## src/rtl/fsm_piso_pkg.sv

```systemverilog
// Shared types and constants for the 4-floor elevator controller.
package fsm_piso_pkg;

  typedef enum logic [2:0] {
    REPOSO   = 3'b000,
    ABIERTO  = 3'b001,
    LISTO    = 3'b010,
    MOVIENDO = 3'b011,
    LLEGADA  = 3'b100
  } state_t;

  localparam logic [3:0] FLOOR0   = 4'b0001;
  localparam logic       DIR_UP   = 1'b1;
  localparam logic       DIR_DOWN = 1'b0;

endpackage

```

## src/rtl/fsm_piso_selector.sv

```systemverilog
// SCAN target selection: keep travelling in the current direction while
// there is work that way, otherwise reverse. Purely combinational.
module fsm_piso_selector
  import fsm_piso_pkg::*;
(
  input  logic [3:0] actual,
  input  logic [3:0] pend,
  input  logic       dir,
  output logic [3:0] target,
  output logic       new_dir,
  output logic       valid
);

  int         act_idx;
  logic       up_hit;
  logic       dn_hit;
  logic [1:0] up_idx;
  logic [1:0] dn_idx;

  // nearest pending floor strictly above and strictly below the car
  always_comb begin
    act_idx = 0;
    for (int i = 0; i < 4; i++) begin
      if (actual[i]) act_idx = i;
    end
    up_hit = 1'b0;
    up_idx = 2'd0;
    for (int i = 3; i >= 0; i--) begin
      if (pend[i] && (i > act_idx)) begin
        up_hit = 1'b1;
        up_idx = 2'(i);
      end
    end
    dn_hit = 1'b0;
    dn_idx = 2'd0;
    for (int i = 0; i < 4; i++) begin
      if (pend[i] && (i < act_idx)) begin
        dn_hit = 1'b1;
        dn_idx = 2'(i);
      end
    end
  end

  // prefer the current direction; fall back to the opposite one and flip dir
  always_comb begin
    target  = actual;
    new_dir = dir;
    valid   = 1'b0;
    if (dir == DIR_UP) begin
      if (up_hit) begin
        target = FLOOR0 << up_idx;
        valid  = 1'b1;
      end else if (dn_hit) begin
        target  = FLOOR0 << dn_idx;
        new_dir = DIR_DOWN;
        valid   = 1'b1;
      end
    end else begin
      if (dn_hit) begin
        target = FLOOR0 << dn_idx;
        valid  = 1'b1;
      end else if (up_hit) begin
        target  = FLOOR0 << up_idx;
        new_dir = DIR_UP;
        valid   = 1'b1;
      end
    end
  end

endmodule

```

## src/rtl/fsm_piso.sv

```systemverilog
// Elevator car control FSM: latches floor calls, tracks the door, and
// drives the car to a SCAN-selected target until the shaft reports arrival.
//
// state    | meaning
// REPOSO   | idle, door closed, no pending calls
// ABIERTO  | door open
// LISTO    | door closed, calls pending, waiting for accion
// MOVIENDO | travelling to siguiente, waiting for llego rising edge
// LLEGADA  | arrived at siguiente
module fsm_piso
  import fsm_piso_pkg::*;
(
  input  logic       clk,
  input  logic       rst,
  input  logic [3:0] piso,
  input  logic       puerta,
  input  logic       accion,
  input  logic       llego,
  output logic [2:0] estado,
  output logic [3:0] siguiente
);

  state_t     state;
  state_t     state_nx;
  logic [3:0] actual;
  logic [3:0] pend;
  logic       dir;
  logic       llego_q;
  logic [3:0] sel_target;
  logic       sel_dir;
  logic       sel_valid;
  logic       pend_any;
  logic       llego_rise;
  logic       go;
  logic       done;

  assign pend_any   = |pend;
  assign llego_rise = llego & ~llego_q;
  assign estado     = state;

  fsm_piso_selector u_selector (
    .actual  (actual),
    .pend    (pend),
    .dir     (dir),
    .target  (sel_target),
    .new_dir (sel_dir),
    .valid   (sel_valid)
  );

  // state register
  always_ff @(posedge clk) begin
    if (rst) state <= REPOSO;
    else     state <= state_nx;
  end

  // next-state logic; illegal codes fall back to REPOSO
  always_comb begin
    state_nx = state;
    case (state)
      REPOSO: begin
        if (puerta)        state_nx = ABIERTO;
        else if (pend_any) state_nx = LISTO;
      end
      ABIERTO: begin
        if (!puerta) state_nx = pend_any ? LISTO : REPOSO;
      end
      LISTO: begin
        if (puerta)                   state_nx = ABIERTO;
        else if (!pend_any)           state_nx = REPOSO;
        else if (accion && sel_valid) state_nx = MOVIENDO;
      end
      MOVIENDO: begin
        if (llego_rise) state_nx = LLEGADA;
      end
      LLEGADA: begin
        if (puerta)                  state_nx = ABIERTO;
        else if (pend_any && accion) state_nx = LISTO;
      end
      default: state_nx = REPOSO;
    endcase
  end

  // control strobes for the datapath: departure and completed travel
  always_comb begin
    go   = (state == LISTO) && (state_nx == MOVIENDO);
    done = (state == MOVIENDO) && llego_rise;
  end

  // request set, car position, direction, target and arrival edge history
  always_ff @(posedge clk) begin
    if (rst) begin
      siguiente <= FLOOR0;
      actual    <= FLOOR0;
      pend      <= 4'b0000;
      dir       <= DIR_UP;
      llego_q   <= 1'b0;
    end else begin
      llego_q <= llego;
      if (go) begin
        siguiente <= sel_target;
        dir       <= sel_dir;
      end
      if (done) begin
        actual <= siguiente;
        pend   <= (pend | piso) & ~siguiente;
      end else if (state != MOVIENDO) begin
        pend <= (pend | piso) & ~actual;
      end else begin
        pend <= pend | piso;
      end
    end
  end

endmodule

```

## config.mk

```make
export PLATFORM = ihp-sg13g2
export DESIGN_NAME = fsm_piso
export DESIGN_NICKNAME = d
export VERILOG_FILES = /design/src/rtl/fsm_piso_pkg.sv /design/src/rtl/fsm_piso_selector.sv /design/src/rtl/fsm_piso.sv
export SDC_FILE = /design/constraint.sdc
export NUM_CORES = 1
export LEC_CHECK = 0
export ABC_AREA = 1
export ABC_CLOCK_PERIOD_IN_PS = 1500
export BUFFER_PORTS_ARGS = -buffer_cell sg13g2_buf_2
export CAP_MARGIN = 30
export CELL_PAD_IN_SITES_DETAIL_PLACEMENT = 2
export CELL_PAD_IN_SITES_GLOBAL_PLACEMENT = 2
export CORE_MARGIN = 20
export CORE_UTILIZATION = 35
export DETAILED_ROUTE_END_ITERATION = 16
export PLACE_DENSITY = 0.87
export SLEW_MARGIN = 20
export SYNTH_ARGS = -nofsm -noshare
export SYNTH_HDL_FRONTEND = slang
export SYNTH_SLANG_ARGS = --single-unit
```

## constraint.sdc

```tcl
create_clock -name clk -period 1.5 [get_ports clk]
set_input_delay 0.075 -clock clk [delete_from_list [all_inputs] [get_ports clk]]
set_output_delay 0.075 -clock clk [all_outputs]
set_load 0.01 [all_outputs]
```

Word level (Yosys, flattened, before mapping)
Index checks and enable logic that the tools add are counted.
Storage, ports and cells
  bits in registers: 17
  logic and storage cells: 88
  input bits: 9
  output and inout port bits: 7
Cells by class
  $lt $le $gt $ge: 8
  equal/unequal tests: 6
  reduce and logical (&&, ||, !) cells: 14
  multiplexer cells: 45
  shifts and indexed selects: 2
  bitwise logic cells: 7
Operators by type and width (count)
  $gt A3 B32 Y1 const A: 2
  $lt A3 B32 Y1 const A: 2
  $mux W32: 2
  $gt A1 B32 Y1 const A: 1
  $gt A2 B32 Y1 const A: 1
  $lt A1 B32 Y1 const A: 1
  $lt A2 B32 Y1 const A: 1
  $mux W4: 7
  $mux W3: 9
  $mux W1: 19
  $pmux W3 S5: 1
  $mux W2: 7
  $logic_and A1 B1 Y1: 12
  $eq A3 B2 Y1 const B: 3
  $and A4 B4 Y4: 2
  $not A4 Y4: 2
  $shl A1 B2 Y4 const A: 2
  $or A4 B4 Y4: 1
  $reduce_or A4 Y1: 1
  $eq A3 B1 Y1 const B: 1
  $eq A3 B3 Y1 const B: 1
  $logic_not A3 Y1: 1
  $ne A3 B2 Y1 const B: 1
  $and A1 B1 Y1: 1
  $not A1 Y1: 1

Depth between registers and ports, before layout
Gate-level depths: netlist (run 1).
  depth in word-level cells: 19
  mapped depth: 12
  depth with buffers taken out: 12

Hierarchy
Synthesis (run 1) repeated with hierarchy kept, for this count alone.
Unflattened totals
  cell total of the unflattened synthesis: 137
  area, all modules: 1836.2 µm²
By module, submodules not included
  fsm_piso: instances 1, area each 1538.6 µm², sequential area each 832.8 µm², cells an instance 99
  fsm_piso_selector: instances 1, area each 297.6 µm², sequential area each 0.0 µm², cells an instance 38

Worst setup path before layout (run 1)
Ideal clock, no wire load.
  kind: register -> register
  start: register state[0], in the netlist estado[0]
  end: register pend[0]
  required time: 1.376 ns
  data arrival time: 0.952 ns
  period minus slack after synthesis: 1.076 ns
  setup time: 0.124 ns
  buffers on the path: 0
  setup slack: 0.424 ns
  cell stages (with the launch flop): 8
  path through: dfrbpq_1 -> inv_2 -> nor3_1 -> inv_1 -> nor3_2 -> a21oi_1 -> o21ai_1 -> a21oi_1
On the way
  cells in the longest elaborated chain, start to end: 3
  elaborated cells between the ends (all ways): 5
  classes of those cells: eq/ne: 2; mux: 2; reduce/logical: 1
Ends and longest elaborated chain
  from (decl): RTL line fsm_piso.sv:23  | state_t state;
  from (signal assigned): RTL line fsm_piso.sv:53  | else state <= state_nx;
  $ne A3 B2 Y1 / $eq A3 B2 Y1 (equally long branches): RTL line fsm_piso.sv:106, fsm_piso.sv:86
  $mux W4 / $logic_and A1 B1 Y1 (equally long branches): RTL line fsm_piso.sv:106, fsm_piso.sv:86
  $mux W4 *: RTL line fsm_piso.sv:103  | if (done) begin
  to (signal assigned): RTL line fsm_piso.sv:105  | pend <= (pend | piso) & ~siguiente;
  to (signal assigned): RTL line fsm_piso.sv:107  | pend <= (pend | piso) & ~actual;
  to (signal assigned): RTL line fsm_piso.sv:109  | pend <= pend | piso;
  to (decl): RTL line fsm_piso.sv:26  | logic [3:0] pend;
Every way passes the cells marked *; elsewhere a longest branch is shown, timed or not.
A chain may end at the register's enable or synchronous reset.

Worst setup path after layout (run 1)
  start: register actual[3]
  end: register siguiente[2]
On the way
  cells in the longest elaborated chain, start to end: 17
  elaborated cells between the ends (all ways): 51
  classes of those cells: order compare: 8; eq/ne: 1; shift: 2; mux: 30; reduce/logical: 10
Ends and longest elaborated chain
  from (decl): RTL line fsm_piso.sv:25  | logic [3:0] actual;
  from (signal assigned): RTL line fsm_piso.sv:104  | actual <= siguiente;
  $mux W32 *: RTL line fsm_piso_selector.sv:24  | if (actual[i]) act_idx = i;
  $gt A3 B32 Y1 / $lt A1 B32 Y1 (equally long branches): RTL line fsm_piso_selector.sv:29, fsm_piso_selector.sv:37
  $logic_and A1 B1 Y1, on equally long branches: RTL line fsm_piso_selector.sv:29, fsm_piso_selector.sv:37
  $mux W1, on equally long branches (4 in series): RTL line fsm_piso_selector.sv:29, fsm_piso_selector.sv:37
  $mux W1, on equally long branches: RTL line fsm_piso_selector.sv:62, fsm_piso_selector.sv:53
  $mux W1, on equally long branches: RTL line fsm_piso_selector.sv:59, fsm_piso_selector.sv:50
  $mux W1: RTL line fsm_piso_selector.sv:49  | if (dir == DIR_UP) begin
  $logic_and A1 B1 Y1: RTL line fsm_piso.sv:70  | else if (accion && sel_valid) state_nx = MOVIENDO;
  $mux W3: RTL line fsm_piso.sv:70
  $mux W3: RTL line fsm_piso.sv:69  | else if (!pend_any) state_nx = REPOSO;
  $mux W3: RTL line fsm_piso.sv:68  | if (puerta) state_nx = ABIERTO;
  $pmux W3 S5: RTL line fsm_piso.sv:59  | case (state)
  $eq A3 B2 Y1: RTL line fsm_piso.sv:85  | go = (state == LISTO) && (state_nx == MOVIENDO);
  $logic_and A1 B1 Y1: RTL line fsm_piso.sv:85
  to (signal assigned): RTL line fsm_piso.sv:100  | siguiente <= sel_target;
  to (decl): RTL line fsm_piso.sv:20  | output logic [3:0] siguiente
Marked as above.

==> qor.txt, run 1 <==
outcome: complete, no violations
Final period util: 91.0%
largest net degree at the start of global routing: 9
post-route worst hold slack: 0.0842 ns
area growth from synthesis to final layout: 19.1%
post-place setup slack: 0.155 ns
remaining max-slew budget at the tightest pin: 86.2%
routed wire length: 4780 um
final hold violations: 0
clock network latency to the later pin of the worst-skew pair: 0.19 ns
number of CTS-inserted buffers: 5
number of H-tree levels: 2
largest fanout on the critical path: 5
yosys warns: 1
number of setup buffers added after CTS: 0
horizontal die dimension: 113 um
leading register cell type out of synthesis: sg13g2_dfrbpq_1
library cells used by synthesis: 21
startpoint type of the worst setup path: register
clock tree sinks: 17
final standard cell area without fillers: 2250 um2
Maximum Capacitance Violations: 0
Cell Count Post-Placement: 178
worst setup path category: register to register
count of unresolved DRC violations after routing: 0
synthesized area per cell: 13.1 um2
Initial Utilization: 38.0%
Port-buffer cells: 15
transition time of the tightest slew-check pin: 0.346 ns
Synth Register Bits: 17
total number of nets in the final design: 194
top library cells by usage in the layout, fill and taps aside: 28 x sg13g2_nand2_1, 19 x sg13g2_inv_1, 17 x sg13g2_dfrbpq_1, 17 x sg13g2_tiehi, 15 x sg13g2_buf_2
via count: 1,043
worst IR drop on VDD: 0.00287 V
portion of the post-synthesis area used by sequential elements: 44.1%
wire length of the first global-routing pass: 7700 um
count of final setup violators: 0
global route total overflow: 0
clock slew seen by the registers of the worst setup and hold paths: 0.04 ns
Total Power: 1000 uW
setup ws final: 0.135 ns
Routed Antenna Nets: 0
Fillers: 372
Area after DPL: 2160 um2
class of the worst hold path: input port to register
average detailed-routed wire length per instance: 25.7 um
number of buffers on the longest clock path: 2
Root Buffer Master: sg13g2_buf_4
setup clock skew after layout: 0.00442 ns
Die Y: 113 um
cell area after technology mapping: 1890 um2
clock tree from TritonCTS: built
HPWL reported at the end of detailed placement: 3840 um
global-route total usage across every layer: 5.60%
number of diodes added for antenna fixing: 0
fraction of layout cells with a size suffix above 1: 18.8%
power density over cell area: 444 nW/um2
number of primary I/O pins: 16
final-report max-slew violation count: 0
cell leakage power: 168 nW
GP Congestion: 0.474
number of detailed-route iterations in the first pass: 4
number of tap cells inserted: 0
number of violations reported at the end of detailed-routing iteration 0: 94
element type at the critical path end: register
number of hold buffers added after CTS: 0
final worst path period need: 1.37 ns
setup repair after global routing missed its margin: no
critical path data arrival time: 1.44 ns
Critical-path top delay cell: sg13g2_dfrbpq_1
end-of-flow core utilization: 45.3%
cells traversed along the worst timing path: nor2_2, nor2_1, nor2_1, nand2_1, inv_2, nand2_2, nand2_2, nand2_2, nand3_1, buf_1, nand2_1, nand2_1, nor2b_2
number of placement rows: 18
number of antenna violations at the first check in global routing: 0
worst path required time: 1.57 ns
via count normalized by instance count: 5.61
Core Box Area: 4960 um2
max frequency: 732 MHz
Post-CTS Resized: 0
vias in the first global route: 1,206
pins over their fanout limit: 0
stage delay of the slowest cell on the critical path: 0.22 ns
cell count after synthesis: 144
number of non-filler instances in the completed layout: 186
die area: 12,900 um2
setup_tns: 0 ns
leading cell type in the layout, fill and taps excluded: sg13g2_nand2_1
-- power breakdown --
part           internal [mW]  switching (mW)  total, mW
Clock                  0.128           0.118      0.246
Combinational         0.0410          0.0737      0.115
Sequential             0.625          0.0144      0.639
Total                  0.794           0.206       1.00
-- critical path, delay by kind of cell, from the launching register on --
| family | cells | cell delay, ns |
|---|---|---|
| flip-flops | 1 | 0.22 |
| buffers and inverters | 2 | 0.17 |
| AND/OR/NAND/NOR | 11 | 0.85 |
-- Yosys cell counts (4+ instances only) --
cell type,count,area share (%)
sg13g2_nand4_1,4,2.3
sg13g2_nand3_1,12,5.8
sg13g2_dfrbpq_1,17,44
sg13g2_nor2b_1,4,1.9
sg13g2_inv_2,6,2.3
sg13g2_nor3_1,5,2.4
sg13g2_nor2_1,13,5.0
sg13g2_nand2_1,28,11
sg13g2_nand2_2,4,2.3
sg13g2_a21oi_1,13,6.2
sg13g2_o21ai_1,9,4.3
sg13g2_inv_1,16,4.6
-- cell type report --
type / instances / area (um2) / share of cell area [%]
tie: 17 / 123 / 5.48
clock buffer: 5 / 72.6 / 3.23
clock inverter: 3 / 16.3 / 0.726
timing repair buffer: 20 / 172 / 7.66
sequential: 17 / 833 / 37.0
inverter: 22 / 131 / 5.81
multi-input combinational: 102 / 902 / 40.1
-- routing by layer --
layer	vias up	routed length, um	part of all wire [%]	track usage [%]
Metal1	546	-	-	-
Metal2	472	2650	56	14.4
Metal3	25	1970	41	8.47
Metal4	0	151	3.2	0.304
Metal5	-	0	0	0
-- cell families (layout without fill, tap and decap cells) --
kind of cell           after synthesis  after routing  share of synthesized area (%)
AND/OR/NAND/NOR                     77             77                           34.9
other                                1             17                          0.384
AO/OA/AOI/OAI                       25             25                           12.9
buffers and inverters               24             50                           7.78
flip-flops                          17             17                           44.1
-- final timing paths --
kind | cells after the start | from | to | slack, ns
worst min-delay path | 2 | rst | estado[0] | 0.08
worst max-delay path | 13 | actual[3] | siguiente[2] | 0.13
worst max register to register | 13 | actual[3] | siguiente[2] | 0.13
worst min register to register | 1 | actual[1] | pend[1] | 0.33
-- registers in the layout (all words and copies together) (netlist names) --
name / count
actual: 4
pend: 4
dir: 1
siguiente: 4
llego_q: 1
estado: 3
No activity file was read; power rests on OpenSTA's default activity.
==> run 2, diff against run 1 <==
--- a/config.mk
+++ b/config.mk
@@ -15,7 +15,6 @@
 export CORE_UTILIZATION = 35
 export DETAILED_ROUTE_END_ITERATION = 16
 export PLACE_DENSITY = 0.87
-export SLEW_MARGIN = 20
 export SYNTH_ARGS = -nofsm -noshare
 export SYNTH_HDL_FRONTEND = slang
 export SYNTH_SLANG_ARGS = --single-unit
==> constraint.sdc (replaced) <==
create_clock -name clk -period 1.5 [get_ports clk]
set_input_delay 0.225 -clock clk [delete_from_list [all_inputs] [get_ports clk]]
set_output_delay 0.225 -clock clk [all_outputs]
set_load 0.01 [all_outputs]
==> qor.txt, run 2 (synthesis gave the netlist of run 1 again) <==
number of hold buffers added after CTS: 0
number of detailed-route iterations in the first pass: 4
average detailed-routed wire length per instance: 26.1 um
HPWL reported at the end of detailed placement: 3770 um
transition time of the tightest slew-check pin: 0.297 ns
count of unresolved DRC violations after routing: 0
startpoint type of the worst setup path: register
pins over their fanout limit: 0
Psw: 206 uW
outcome: complete, no violations
number of CTS-inserted buffers: 5
clock tree from TritonCTS: built
worst setup path category: register to register
global route total overflow: 0
switching share of total power: 20.6%
worst setup slack for register-to-register paths: 0.1 ns
post-place setup slack: 0.131 ns
total number of nets in the final design: 194
top library cells by usage in the layout, fill and taps aside: 28 x sg13g2_nand2_1, 18 x sg13g2_inv_1, 17 x sg13g2_dfrbpq_1, 17 x sg13g2_tiehi, 15 x sg13g2_buf_2
setup clock skew after layout: 0.00589 ns
final worst path period need: 1.40 ns
count of final setup violators: 0
final-report max-slew violation count: 0
final standard cell area without fillers: 2260 um2
number of tap cells inserted: 0
class of the worst hold path: input port to register
Final period util: 93.5%
proportion of power drawn by flip-flops and latches: 63.8%
setup ws final: 0.0978 ns
Routed Antenna Nets: 0
clock tree sinks: 17
Initial Utilization: 38.0%
via count: 1,051
final hold violations: 0
Area after DPL: 2160 um2
area growth from synthesis to final layout: 19.6%
number of H-tree levels: 2
Port-buffer cells: 15
routed wire length: 4860 um
Root Buffer Master: sg13g2_buf_4
Core Box Area: 4960 um2
number of buffers on the longest clock path: 2
leading cell type in the layout, fill and taps excluded: sg13g2_nand2_1
cell leakage power: 170 nW
die area: 12,900 um2
global-route total usage across every layer: 5.51%
number of setup buffers added after CTS: 0
GP Congestion: 0.474
critical path data arrival time: 1.48 ns
clock network latency to the later pin of the worst-skew pair: 0.19 ns
Total Power: 1.00 mW
worst path required time: 1.57 ns
number of primary I/O pins: 16
worst IR drop on VDD: 0.00298 V
fraction of layout cells with a size suffix above 1: 19.9%
share of total power in the clock network: 24.5%
Post-CTS Resized: 0
number of placement rows: 18
Fillers: 360
remaining max-slew budget at the tightest pin: 88.2%
clock slew seen by the registers of the worst setup and hold paths: 0.04 ns
Comb power frac: 11.6%
horizontal die dimension: 113 um
P_int: 794 uW
Maximum Capacitance Violations: 0
max frequency: 713 MHz
number of violations reported at the end of detailed-routing iteration 0: 52
Die Y: 113 um
largest fanout on the critical path: 5
element type at the critical path end: register
power density over cell area: 443 nW/um2
vias in the first global route: 1,142
largest net degree at the start of global routing: 9
via count normalized by instance count: 5.65
wire length of the first global-routing pass: 7530 um
number of antenna violations at the first check in global routing: 0
largest registers in the final layout: actual (4), pend (4), siguiente (4)
number of diodes added for antenna fixing: 0
end-of-flow core utilization: 45.5%
[run 2: changes by cell type in the layout (fill, tap and decap cells not counted)]
cell,before,now
sg13g2_nor3_1,5,4
sg13g2_nor3_2,1,2
sg13g2_inv_1,19,18
sg13g2_inv_2,6,7
[run 2: critical path, stage by stage, from the launching register on]
cell             delay [ns]
sg13g2_dfrbpq_1        0.21
sg13g2_nor2_2          0.12
sg13g2_nor2_1          0.07
sg13g2_nor2_1          0.10
sg13g2_nand2_1         0.14
sg13g2_inv_2           0.07
sg13g2_nand2_2         0.07
sg13g2_nand2_2         0.05
sg13g2_nand2_2         0.08
sg13g2_nand3_1         0.09
sg13g2_buf_1           0.12
sg13g2_nand2_1         0.08
sg13g2_nand2_1         0.05
sg13g2_nor2b_2         0.03
[run 2: stage by stage]
stage	setup TNS, ns	cells	hold WS, ns
6_report	0	186	0.238
5_1_grt	-0.00972	186	0.239
4_1_cts	0	186	0.234
3_5_place_dp	0	178	0.311
3_3_place_gp	0	178	0.295
2_1_floorplan	0	160	0.262
[run 2: cell type report]
cell class                      instances  area [um2]  area share (%)
Clock inverter                          3        16.3           0.723
Multi-Input combinational cell        102         909            40.2
Tie cell                               17         123            5.46
Timing Repair Buffer                   20         172            7.63
Inverter                               22         132            5.86
Clock buffer                            5        72.6            3.21
Sequential cell                        17         833            36.9
[run 2: power groups by stage]
stage	sequential [mW]	clock (mW)	combinational (mW)
2_1_floorplan	0.643	0	0.0721
3_5_place_dp	0.645	0	0.112
3_3_place_gp	0.645	0	0.108
6_report	0.639	0.246	0.117
4_1_cts	0.639	0.248	0.114
5_1_grt	0.640	0.269	0.130
[run 2: path summary, 6_finish.rpt]
kind,depth (start not counted),endpoint,start
max reg2reg,13,siguiente[2],actual[2]
min,3,llego_q,llego
max,13,siguiente[2],actual[2]
min reg2reg,1,pend[0],actual[0]
[run 2: metal layers]
layer	GRT usage, %	vias up	wire (um)
Metal1	-	547	-
Metal2	14.8	473	2700
Metal3	8.10	31	1920
Metal4	0	0	241
Metal5	0	-	0
